--- src/rtl/regfile_wb_arbiter_pkg.sv ---
// Shared types and constants for the register-file writeback arbiter.
// Holds the slot entry layout and the address-match helper used for hazards.
package rf_ctrl_pkg;

  localparam int AW_DEFAULT = 5;
  localparam int DW_DEFAULT = 32;
  localparam int NREG       = 32;

  typedef struct packed {
    logic [AW_DEFAULT-1:0] addr;
    logic [DW_DEFAULT-1:0] data;
  } wb_entry_t;

  localparam logic [AW_DEFAULT-1:0] REG_ZERO = 5'd0;

  function automatic logic addr_hit(input logic v,
                                    input logic [AW_DEFAULT-1:0] a,
                                    input logic [AW_DEFAULT-1:0] rd);
    return v && (a == rd);
  endfunction

endpackage

--- src/rtl/regfile_wb_arbiter_if.sv ---
// Writeback request, register-file write and hazard signals of the arbiter.
// The master side is the requester/pipeline, the slave side is the arbiter.
interface regfile_wb_arbiter_if #(
  parameter int AW = 5,
  parameter int DW = 32
);
  logic          req0_valid;
  logic          req0_ready;
  logic [AW-1:0] req0_addr;
  logic [DW-1:0] req0_data;
  logic          req1_valid;
  logic          req1_ready;
  logic [AW-1:0] req1_addr;
  logic [DW-1:0] req1_data;
  logic          rf_we;
  logic [AW-1:0] rf_wr;
  logic [DW-1:0] rf_d;
  logic [AW-1:0] rd_ra;
  logic [AW-1:0] rd_rb;
  logic          hazard_a;
  logic          hazard_b;
  logic          idle;

  modport master (
    output req0_valid, req0_addr, req0_data,
    output req1_valid, req1_addr, req1_data,
    output rd_ra, rd_rb,
    input  req0_ready, req1_ready,
    input  rf_we, rf_wr, rf_d,
    input  hazard_a, hazard_b, idle
  );

  modport slave (
    input  req0_valid, req0_addr, req0_data,
    input  req1_valid, req1_addr, req1_data,
    input  rd_ra, rd_rb,
    output req0_ready, req1_ready,
    output rf_we, rf_wr, rf_d,
    output hazard_a, hazard_b, idle
  );
endinterface

--- src/rtl/regfile_wb_arbiter_slot.sv ---
// One-entry holding slot for a writeback requester.
// ready is its own flop so it never depends combinationally on valid.
module wb_slot
  import rf_ctrl_pkg::*;
(
  input  logic      Clk,
  input  logic      Clrn,
  input  logic      valid,
  input  wb_entry_t entry,
  input  logic      grant,
  output logic      ready,
  output logic      slot_v,
  output wb_entry_t slot_entry
);

  logic      slot_v_r;
  logic      ready_r;
  logic      accept_s;
  logic      slot_v_nxt_s;
  wb_entry_t entry_r;

  assign accept_s = valid && ready_r;

  // Next occupancy: accept fills, grant frees (never both on one edge).
  always_comb begin
    slot_v_nxt_s = slot_v_r;
    if (accept_s) begin
      slot_v_nxt_s = 1'b1;
    end else if (grant) begin
      slot_v_nxt_s = 1'b0;
    end else begin
      slot_v_nxt_s = slot_v_r;
    end
  end

  // Slot state, ready flag and captured entry.
  always_ff @(posedge Clk or negedge Clrn) begin
    if (!Clrn) begin
      slot_v_r <= 1'b0;
      ready_r  <= 1'b1;
      entry_r  <= '0;
    end else begin
      slot_v_r <= slot_v_nxt_s;
      ready_r  <= ~slot_v_nxt_s;
      if (accept_s) begin
        entry_r <= entry;
      end
    end
  end

  assign ready      = ready_r;
  assign slot_v     = slot_v_r;
  assign slot_entry = entry_r;

endmodule

--- src/rtl/regfile_wb_arbiter.sv ---
// Round-robin sharing of the register-file write port between ALU and load
// writeback, with a registered write stage and read-after-write hazard flags.
module regfile_wb_arbiter
  import rf_ctrl_pkg::*;
#(
  parameter int AW           = AW_DEFAULT,
  parameter int DW           = DW_DEFAULT,
  parameter bit ZERO_DISCARD = 1'b1
) (
  input  logic                Clk,
  input  logic                Clrn,
  regfile_wb_arbiter_if.slave bus
);

  wb_entry_t     in0_s, in1_s, e0_s, e1_s, gnt_entry_s;
  logic          slot0_v_s, slot1_v_s;
  logic          gnt0_s, gnt1_s, any_gnt_s, stage_we_s;
  logic          rr_ptr_r;
  logic          rf_we_r;
  logic [AW-1:0] rf_wr_r;
  logic [DW-1:0] rf_d_r;

  assign in0_s = {bus.req0_addr, bus.req0_data};
  assign in1_s = {bus.req1_addr, bus.req1_data};

  wb_slot u_slot0 (
    .Clk(Clk), .Clrn(Clrn), .valid(bus.req0_valid), .entry(in0_s),
    .grant(gnt0_s), .ready(bus.req0_ready), .slot_v(slot0_v_s), .slot_entry(e0_s)
  );

  wb_slot u_slot1 (
    .Clk(Clk), .Clrn(Clrn), .valid(bus.req1_valid), .entry(in1_s),
    .grant(gnt1_s), .ready(bus.req1_ready), .slot_v(slot1_v_s), .slot_entry(e1_s)
  );

  // Grant selection: a lone valid slot wins, otherwise rr_ptr decides.
  always_comb begin
    gnt0_s = 1'b0;
    gnt1_s = 1'b0;
    case ({slot1_v_s, slot0_v_s})
      2'b01:   gnt0_s = 1'b1;
      2'b10:   gnt1_s = 1'b1;
      2'b11: begin
        gnt0_s = ~rr_ptr_r;
        gnt1_s = rr_ptr_r;
      end
      default: begin
        gnt0_s = 1'b0;
        gnt1_s = 1'b0;
      end
    endcase
  end

  assign any_gnt_s   = gnt0_s | gnt1_s;
  assign gnt_entry_s = gnt1_s ? e1_s : e0_s;
  assign stage_we_s  = any_gnt_s && !(ZERO_DISCARD && (gnt_entry_s.addr == REG_ZERO));

  // Write stage and round-robin pointer; address/data hold when nothing is granted.
  always_ff @(posedge Clk or negedge Clrn) begin
    if (!Clrn) begin
      rr_ptr_r <= 1'b0;
      rf_we_r  <= 1'b0;
      rf_wr_r  <= '0;
      rf_d_r   <= '0;
    end else begin
      rf_we_r <= stage_we_s;
      if (any_gnt_s) begin
        rr_ptr_r <= gnt0_s;
        rf_wr_r  <= gnt_entry_s.addr;
        rf_d_r   <= gnt_entry_s.data;
      end
    end
  end

  assign bus.rf_we = rf_we_r;
  assign bus.rf_wr = rf_wr_r;
  assign bus.rf_d  = rf_d_r;

  // r0 reads never stall: any hit on address zero is masked.
  assign bus.hazard_a = (bus.rd_ra != REG_ZERO) &&
                        (addr_hit(slot0_v_s, e0_s.addr, bus.rd_ra) ||
                         addr_hit(slot1_v_s, e1_s.addr, bus.rd_ra) ||
                         addr_hit(rf_we_r, rf_wr_r, bus.rd_ra));
  assign bus.hazard_b = (bus.rd_rb != REG_ZERO) &&
                        (addr_hit(slot0_v_s, e0_s.addr, bus.rd_rb) ||
                         addr_hit(slot1_v_s, e1_s.addr, bus.rd_rb) ||
                         addr_hit(rf_we_r, rf_wr_r, bus.rd_rb));

  assign bus.idle = ~slot0_v_s & ~slot1_v_s & ~rf_we_r;

endmodule

--- src/flat_wrapper.sv ---
// flat-port wrapper written by rule: the top's interface ports become plain ports
module regfile_wb_arbiter_flat import rf_ctrl_pkg::*;
#(
  parameter int AW           = AW_DEFAULT,
  parameter int DW           = DW_DEFAULT,
  parameter bit ZERO_DISCARD = 1'b1
)
  (Clk, Clrn, bus_req0_valid, bus_req0_addr, bus_req0_data, bus_req1_valid, bus_req1_addr, bus_req1_data, bus_rd_ra, bus_rd_rb, bus_req0_ready, bus_req1_ready, bus_rf_we, bus_rf_wr, bus_rf_d, bus_hazard_a, bus_hazard_b, bus_idle);
  regfile_wb_arbiter_if #(.AW(AW), .DW(DW)) bus_i ();
  input  logic Clk;
  input  logic Clrn;
  input wire logic [$bits(bus_i.req0_valid)-1:0] bus_req0_valid;
  input wire logic [$bits(bus_i.req0_addr)-1:0] bus_req0_addr;
  input wire logic [$bits(bus_i.req0_data)-1:0] bus_req0_data;
  input wire logic [$bits(bus_i.req1_valid)-1:0] bus_req1_valid;
  input wire logic [$bits(bus_i.req1_addr)-1:0] bus_req1_addr;
  input wire logic [$bits(bus_i.req1_data)-1:0] bus_req1_data;
  input wire logic [$bits(bus_i.rd_ra)-1:0] bus_rd_ra;
  input wire logic [$bits(bus_i.rd_rb)-1:0] bus_rd_rb;
  output wire logic [$bits(bus_i.req0_ready)-1:0] bus_req0_ready;
  output wire logic [$bits(bus_i.req1_ready)-1:0] bus_req1_ready;
  output wire logic [$bits(bus_i.rf_we)-1:0] bus_rf_we;
  output wire logic [$bits(bus_i.rf_wr)-1:0] bus_rf_wr;
  output wire logic [$bits(bus_i.rf_d)-1:0] bus_rf_d;
  output wire logic [$bits(bus_i.hazard_a)-1:0] bus_hazard_a;
  output wire logic [$bits(bus_i.hazard_b)-1:0] bus_hazard_b;
  output wire logic [$bits(bus_i.idle)-1:0] bus_idle;
  assign bus_i.req0_valid = bus_req0_valid;
  assign bus_i.req0_addr = bus_req0_addr;
  assign bus_i.req0_data = bus_req0_data;
  assign bus_i.req1_valid = bus_req1_valid;
  assign bus_i.req1_addr = bus_req1_addr;
  assign bus_i.req1_data = bus_req1_data;
  assign bus_i.rd_ra = bus_rd_ra;
  assign bus_i.rd_rb = bus_rd_rb;
  assign bus_req0_ready = bus_i.req0_ready;
  assign bus_req1_ready = bus_i.req1_ready;
  assign bus_rf_we = bus_i.rf_we;
  assign bus_rf_wr = bus_i.rf_wr;
  assign bus_rf_d = bus_i.rf_d;
  assign bus_hazard_a = bus_i.hazard_a;
  assign bus_hazard_b = bus_i.hazard_b;
  assign bus_idle = bus_i.idle;
  regfile_wb_arbiter #(.AW(AW), .DW(DW), .ZERO_DISCARD(ZERO_DISCARD)) u_core (.Clk(Clk), .Clrn(Clrn), .bus(bus_i));
endmodule
--- config.mk ---
export PLATFORM = ihp-sg13g2
export DESIGN_NAME = regfile_wb_arbiter_flat
export DESIGN_NICKNAME = d
export VERILOG_FILES = /design/src/rtl/regfile_wb_arbiter_pkg.sv /design/src/rtl/regfile_wb_arbiter_if.sv /design/src/rtl/regfile_wb_arbiter_slot.sv /design/src/rtl/regfile_wb_arbiter.sv /design/src/flat_wrapper.sv
export SDC_FILE = /design/constraint.sdc
export NUM_CORES = 1
export LEC_CHECK = 0
export ABC_AREA = 1
export BUFFER_PORTS_ARGS = -buffer_cell sg13g2_buf_2
export CAP_MARGIN = 10
export CORE_UTILIZATION = 49
export CTS_CLUSTER_DIAMETER = 150
export DETAILED_ROUTE_END_ITERATION = 7
export GPL_TIMING_DRIVEN = 0
export HOLD_SLACK_MARGIN = 0.06
export PLACE_DENSITY_LB_ADDON = 0.3
export RECOVER_POWER = 50
export SLEW_MARGIN = 25
export SYNTH_ARGS = -nofsm -noshare
export SYNTH_HDL_FRONTEND = slang
export SYNTH_SLANG_ARGS = --single-unit
--- constraint.sdc ---
create_clock -name Clk -period 0.8 [get_ports Clk]
set_input_delay 0.04 -clock Clk [delete_from_list [all_inputs] [get_ports Clk]]
set_output_delay 0.04 -clock Clk [all_outputs]
set_load 0.01 [all_outputs]
==> flow_summary.toml, run 1 <==
[yosys]
synth_area_leader_cell = "dfrbpq_1"
synth_compound_area_frac = 0.0185
synth_common_cells = "dfrbpq_1, nand2_1, nand3_1"
post-synth-top-count-cell = "dfrbpq_1"
syn_area_mm2 = 0.00959
synth_area_leaders = "dfrbpq_1, mux2_1, nand2_1"
synth_top_cell_area_share = 0.598
synthSimpleGateAreaFrac = 0.183
synth_xor_area_frac = 0.0288
synth_comb_area_leader = "simple AND/OR/NAND/NOR gates"
syn_area_per_cell_um2 = 19.8
synth_mux_area_frac = 0.131
ys_types = 21
syn-instance-count = 484
yosysWarnings = 1
synthFlopType = "dfrbpq_1"
synth_seq_area_share = 0.598
synth_fp_nets = 572
ys_ff_latch = 117

[setup_path]
critPathLaunch = "u_core.u_slot1.slot_v$_DFF_PN0_"
reg2reg_setup_slack_ns = -0.45
r2r_start = "u_core.u_slot1.slot_v$_DFF_PN0_"
startpoint_type = "flip-flop"
rr_endpoint = "u_core.bus.rf_we$_DFF_PN0_"
cpPeakStageDelay_ns = 0.22
cp.arrival_ns = 1.50
cp_cell_sequence = "buf_2 > buf_8 > nand2_2 > buf_8 > buf_16 > o21ai_1 > nand3_1 > nor2_1 > nor2_1"
setup.worst_path.end = "u_core.bus.rf_we$_DFF_PN0_"
worstRegToRegCells = 9
critPathBufInv = 4
cpMaxStageDelayCell = "dfrbpq_2"
crit_path_end_kind = "flip-flop"
crit_fanout = 7
cp.depth = 9
cp.required_ns = 1.05
critical_path.top_delay_family = "simple AND/OR/NAND/NOR gates"
worstSetupPathType = "flip-flop to flip-flop"

[sta]
hold_viol_final = 0
setup_violations = 60
rsz0062_at_grt = "yes"
drv_slew = 0
worst_pin_slew_ns = 0.247
holdWs_ns = 0.115
skew_ns = 0.00564
fmax_ghz = 0.798
min_period_ns = 1.25
slew_headroom = 0.901
drv_fanout = 1
min_period_over_period = 1.57
timing.final.ws_setup_ns = -0.453
setup_tns_ns = -12.18

[grt]
grt_first_pass_wirelength_um = 38000
grt_pass1_vias = 5211
grt_max_degree = 17
grtUsageTotal = 0.110
grt-ovfl-total = 0
antenna_found_initial = 0

[die]
dieHeight_um = 175
tap-cell-count = 0
die_w_um = 175
die_area_mm2 = 0.0306
coreArea_mm2 = 0.0189
pin_count = 131
num_rows = 36
initial_core_util = 0.506

[pwr]
switchingPower_mw = 6.56
p_int_mw = 21.2
seqPwrFrac = 0.421
clkPwrFrac = 0.302
p_comb_frac = 0.277
leakage_nw = 399
power_density_mw_per_mm2 = 1730
power.total_mw = 27.8
max-vdd-ir-drop_uv = 29200
switching_share = 0.236

[route]
avgRoutedWirePerCell_um = 31.8
wl_metal3_um = 10700
drt-total-wl_um = 26900
wl_metal4_um = 1480
via_count = 5085
drt_iter0_drc = 358
drtPass1Iterations = 5
metal2_length_um = 14700
antenna_left = 0
drc = 0
viasPerCell = 6.02

[placement]
dp_slack_ns = -0.483
dp_cells = 658
portBuffers = 130
postPlaceCellArea_mm2 = 0.0111
dp_hpwl_um = 16100
gp_congestion = 0.520

[status]
status = "finished, violations left"
failed_checks = "max-fanout violations, negative setup slack"

[layout]
utilization = 0.848
antenna_cells = 0
area_growth_pct = 67.4
fin_area_mm2 = 0.0161
nets = 924
final_cells = 845
drive_gt1_frac = 0.383

[clocking]
cts_buffer_depth = 3
cts_tree = "done"
htreeDepth = 5
cts_sinks = 117
clkLatencyLatePin_ns = 0.37
cts.clk_slew.worst_paths_ns = 0.02
cts_root_buf = "buf_8"
cts_buffers = 49

[min_path]
hold_class = "primary input to flip-flop"
worstHoldStart = "bus_req1_valid"

[run]
cap_violations = 0
## logic make-up after synthesis
group	count (synthesis)
and+or+nand+nor	218
DFF	117
muxes	69
buffers and inverters	42
AOI/OAI and AO/OA	19
xor gates and xnor gates	19
## flip-flops by register name, indices dropped and copies added (netlist names)
name and cells:
u_core.u_slot1.slot_entry 37, u_core.rr_ptr_r 1, u_core.u_slot1.slot_v 1, u_core.u_slot0.slot_entry 37, u_core.u_slot1.ready 1, u_core.bus.rf_we 1
u_core.u_slot0.slot_v 1, u_core.bus.rf_wr 5, u_core.bus.rf_d 32, u_core.u_slot0.ready 1
## worst min-delay path, cell delays in order
cell and delay (ns):
buf_2 0.06, nand2_2 0.06, buf_8 0.09, buf_16 0.07, buf_16 0.07, a21oi_1 0.05
## power by group through the flow
stage	clock [mW]	sequential [mW]	combinational, mW
after global placement	0	11.5	4.26
final	8.39	11.7	7.70
after detailed placement	0	11.6	4.57
after global routing	8.71	11.9	8.18
after floorplan	0	11.5	2.55
after CTS	8.33	11.6	6.65
## cell type report
class | count | area [um2]
sequential | 117 | 5760
timing repair buffer | 307 | 4370
multi-input combinational | 325 | 3600
fill | 536 | 2890
clock buffer | 49 | 1500
buffer | 20 | 633
inverter | 16 | 125
clock inverter | 11 | 59.9
## worst min path at each step
stage	to	slack, ns	cells after the start
final	u_core.u_slot1.slot_entry[35]$_DFFE_PN0P_	0.11	6
after global routing	u_core.u_slot1.slot_entry[14]$_DFFE_PN0P_	0.1	5
after floorplan	u_core.bus.rf_d[0]$_DFFE_PN0P_	0.14	0
after detailed placement	u_core.u_slot0.slot_entry[34]$_DFFE_PN0P_	0.22	3
after global placement	u_core.u_slot1.slot_entry[36]$_DFFE_PN0P_	0.22	3
after CTS	u_core.u_slot1.slot_entry[30]$_DFFE_PN0P_	0.07	4
## per-layer routing
layer | up-vias | global-route usage | share of wire
Metal3 | 192 | 0.160 | 0.40
Metal5 | - | 0 | 0
Metal4 | 0 | 0.00163 | 0.055
Metal1 | 2440 | - | -
Metal2 | 2453 | 0.294 | 0.55
## cell usage in the layout, fill, tap and decap left out, drive strengths merged, types with 8 or more instances in the layout
master,netlist,routed
buf,26,302
dfrbpq,117,117
nand2,95,95
dlygate4sd3,0,74
nand3,72,72
mux2,69,69
nor2,35,35
inv,16,27
xor2,16,16
a21oi,11,11
o21ai,8,8
## repair_timing
action | in CTS | in global routing
gates resized for setup | 168 | 67
endpoints found under the hold margin | 74 | 0
hold buffers | 74 | 0
setup buffers | 36 | 34
gates cloned | 0 | 0
setup endpoints to repair | 109 | 117
pin swaps | 22 | 22
Power figures use the tool's default switching activity.
==> inputs of run 2 (changes only) <==
CELL_PAD_IN_SITES_DETAIL_PLACEMENT = 0   (was default)
CELL_PAD_IN_SITES_GLOBAL_PLACEMENT = 1   (was default)
CORE_UTILIZATION = 40   (was 49)
==> flow_summary.toml, run 2 (synthesis results as in run 1) <==
[clocking]
clkLatencyLatePin_ns = 0.37
cts_buffers = 49
cts_tree = "done"
cts.clk_slew.worst_paths_ns = 0.02
cts_sinks = 117
htreeDepth = 5
cts_buffer_depth = 3
cts_root_buf = "buf_8"

[sta]
skew_ns = 0.0103
drv_fanout = 1
hold_viol_final = 0
timing.final.ws_setup_ns = -0.345
setup_violations = 52
holdWs_ns = 0.157
drv_slew = 0
min_period_over_period = 1.43
slew_headroom = 0.904
setup_tns_ns = -9.02
worst_pin_slew_ns = 0.241
min_period_ns = 1.15
fmax_ghz = 0.873
rsz0062_at_grt = "yes"

[pwr]
switchingPower_mw = 6.09
power.total_mw = 27.1
switching_share = 0.225
p_comb_frac = 0.264
p_int_mw = 21.0
max-vdd-ir-drop_uv = 23500
leakage_nw = 656
clkPwrFrac = 0.306
seqPwrFrac = 0.430
power_density_mw_per_mm2 = 1710

[setup_path]
cp.required_ns = 0.76
cp.arrival_ns = 1.11
worstSetupPathType = "flip-flop to output pin"
crit_fanout = 3
cpMaxStageDelayCell = "dfrbpq_2"
cp_cell_sequence = "inv_2 > nand2_1 > nand2_1 > nor2_1 > nand3_1 > nand2_1 > nor2b_1 > nor2b_1 > buf_2"
cpPeakStageDelay_ns = 0.20
critPathBufInv = 2
startpoint_type = "flip-flop"
cpMostUsedCell = "nand2_1"
critical_path.top_delay_family = "simple AND/OR/NAND/NOR gates"
crit_path_end_kind = "output pin"

[layout]
area_growth_pct = 65.3
nets = 917
layout.cells.most_common = "buf_2"
final_cell_mix = "buf_2, dfrbpq_1, dlygate4sd3_1"
final_cells = 838
regArea_mm2 = 0.00577
drive_gt1_frac = 0.384
fin_area_mm2 = 0.0158
multi_input_area_mm2 = 0.00363
antenna_cells = 0
n_fill_cell = 1025
utilization = 0.678

[run]
cap_violations = 0

[grt]
grt_max_degree = 17
grt_pass1_vias = 5052
grt-ovfl-total = 0
antenna_found_initial = 0
grtUsageTotal = 0.0890
grt_first_pass_wirelength_um = 36300

[route]
drt_iter0_drc = 183
viasPerCell = 5.42
drt-total-wl_um = 23900
antenna_left = 0
metal2_length_um = 13200
wl_metal4_um = 154
avgRoutedWirePerCell_um = 28.5
drc = 0
wl_metal3_um = 10500
drtPass1Iterations = 4
via_count = 4541

[placement]
dp_cells = 657
dp_slack_ns = -0.511
dp_hpwl_um = 16900
gp_congestion = 0.529
portBuffers = 130
postPlaceCellArea_mm2 = 0.0111

[die]
initial_core_util = 0.410
dieHeight_um = 190
pin_count = 131
die_w_um = 190
coreArea_mm2 = 0.0234
tap-cell-count = 0
num_rows = 40
die_area_mm2 = 0.0360

[min_path]
hold_class = "primary input to asynchronous set/reset pin"

[status]
status = "finished, violations left"
failed_checks = "max-fanout violations, negative setup slack"
## run 2: cell count changes in the layout (fill, tap and decap cells not counted), moves of 3 or more
cell / change
buf_8: -7
buf_4: +4
dfrbpq_1: -4
nand2_1: -6
buf_16: -3
buf_2: -5
nand2_2: +6
dfrbpq_2: +4
nor2_1: +3
nor2_2: -3
## run 2: final cells by class
cell class	count	area share
plain buffers	18	0.0371
clock buffers	49	0.0949
clock inverters	11	0.00378
inverters	16	0.00813
multi-input cells	325	0.229
flip-flops and latches	117	0.364
repair buffers	302	0.263
## run 2: per-layer routing
layer | track usage | part of all wire | vias to the layer above
Metal5 | 0 | 0 | -
Metal3 | 0.143 | 0.44 | 40
Metal2 | 0.220 | 0.55 | 2073
Metal4 | 0.000371 | 0.0064 | 0
Metal1 | - | - | 2428
## run 2: worst min-delay path, cell delays in order
cell and delay, ns:
buf_2 0.05, buf_1 0.13, buf_1 0.17
## run 2: worst paths after layout
| check | start | to | slack [ns] | depth (start not counted) |
|---|---|---|---|---|
| min reg2reg | u_core.u_slot1.slot_entry[22]$_DFFE_PN0P_ | u_core.bus.rf_d[22]$_DFFE_PN0P_ | 0.31 | 2 |
| max in group asynchronous | Clrn | u_core.u_slot1.slot_entry[2]$_DFFE_PN0P_ | 0.08 | 5 |
| min | Clrn | u_core.u_slot1.slot_entry[1]$_DFFE_PN0P_ | 0.16 | 3 |
| max reg2reg | u_core.u_slot0.slot_v$_DFF_PN0_ | u_core.bus.rf_we$_DFF_PN0_ | -0.32 | 10 |
| min in group Clk | bus_req1_addr[4] | u_core.u_slot1.slot_entry[36]$_DFFE_PN0P_ | 0.22 | 4 |
| max | u_core.u_slot0.slot_entry[33]$_DFFE_PN0P_ | bus_hazard_a | -0.35 | 9 |
## run 2: power groups by stage
stage	combinational, mW	clock, mW	sequential (mW)
after CTS	6.75	8.35	11.6
after global placement	4.35	0	11.6
final	7.15	8.29	11.7
after detailed placement	4.64	0	11.6
after global routing	7.70	8.68	11.8
after floorplan	2.55	0	11.5
## run 2: timing repair
action	CTS	global route
pin swaps	43	27
cloned	0	0
hold buffers	76	0
gates resized for setup	188	48
endpoints found under the hold margin	76	0
setup buffers	34	20
endpoints found under the setup margin	125	100
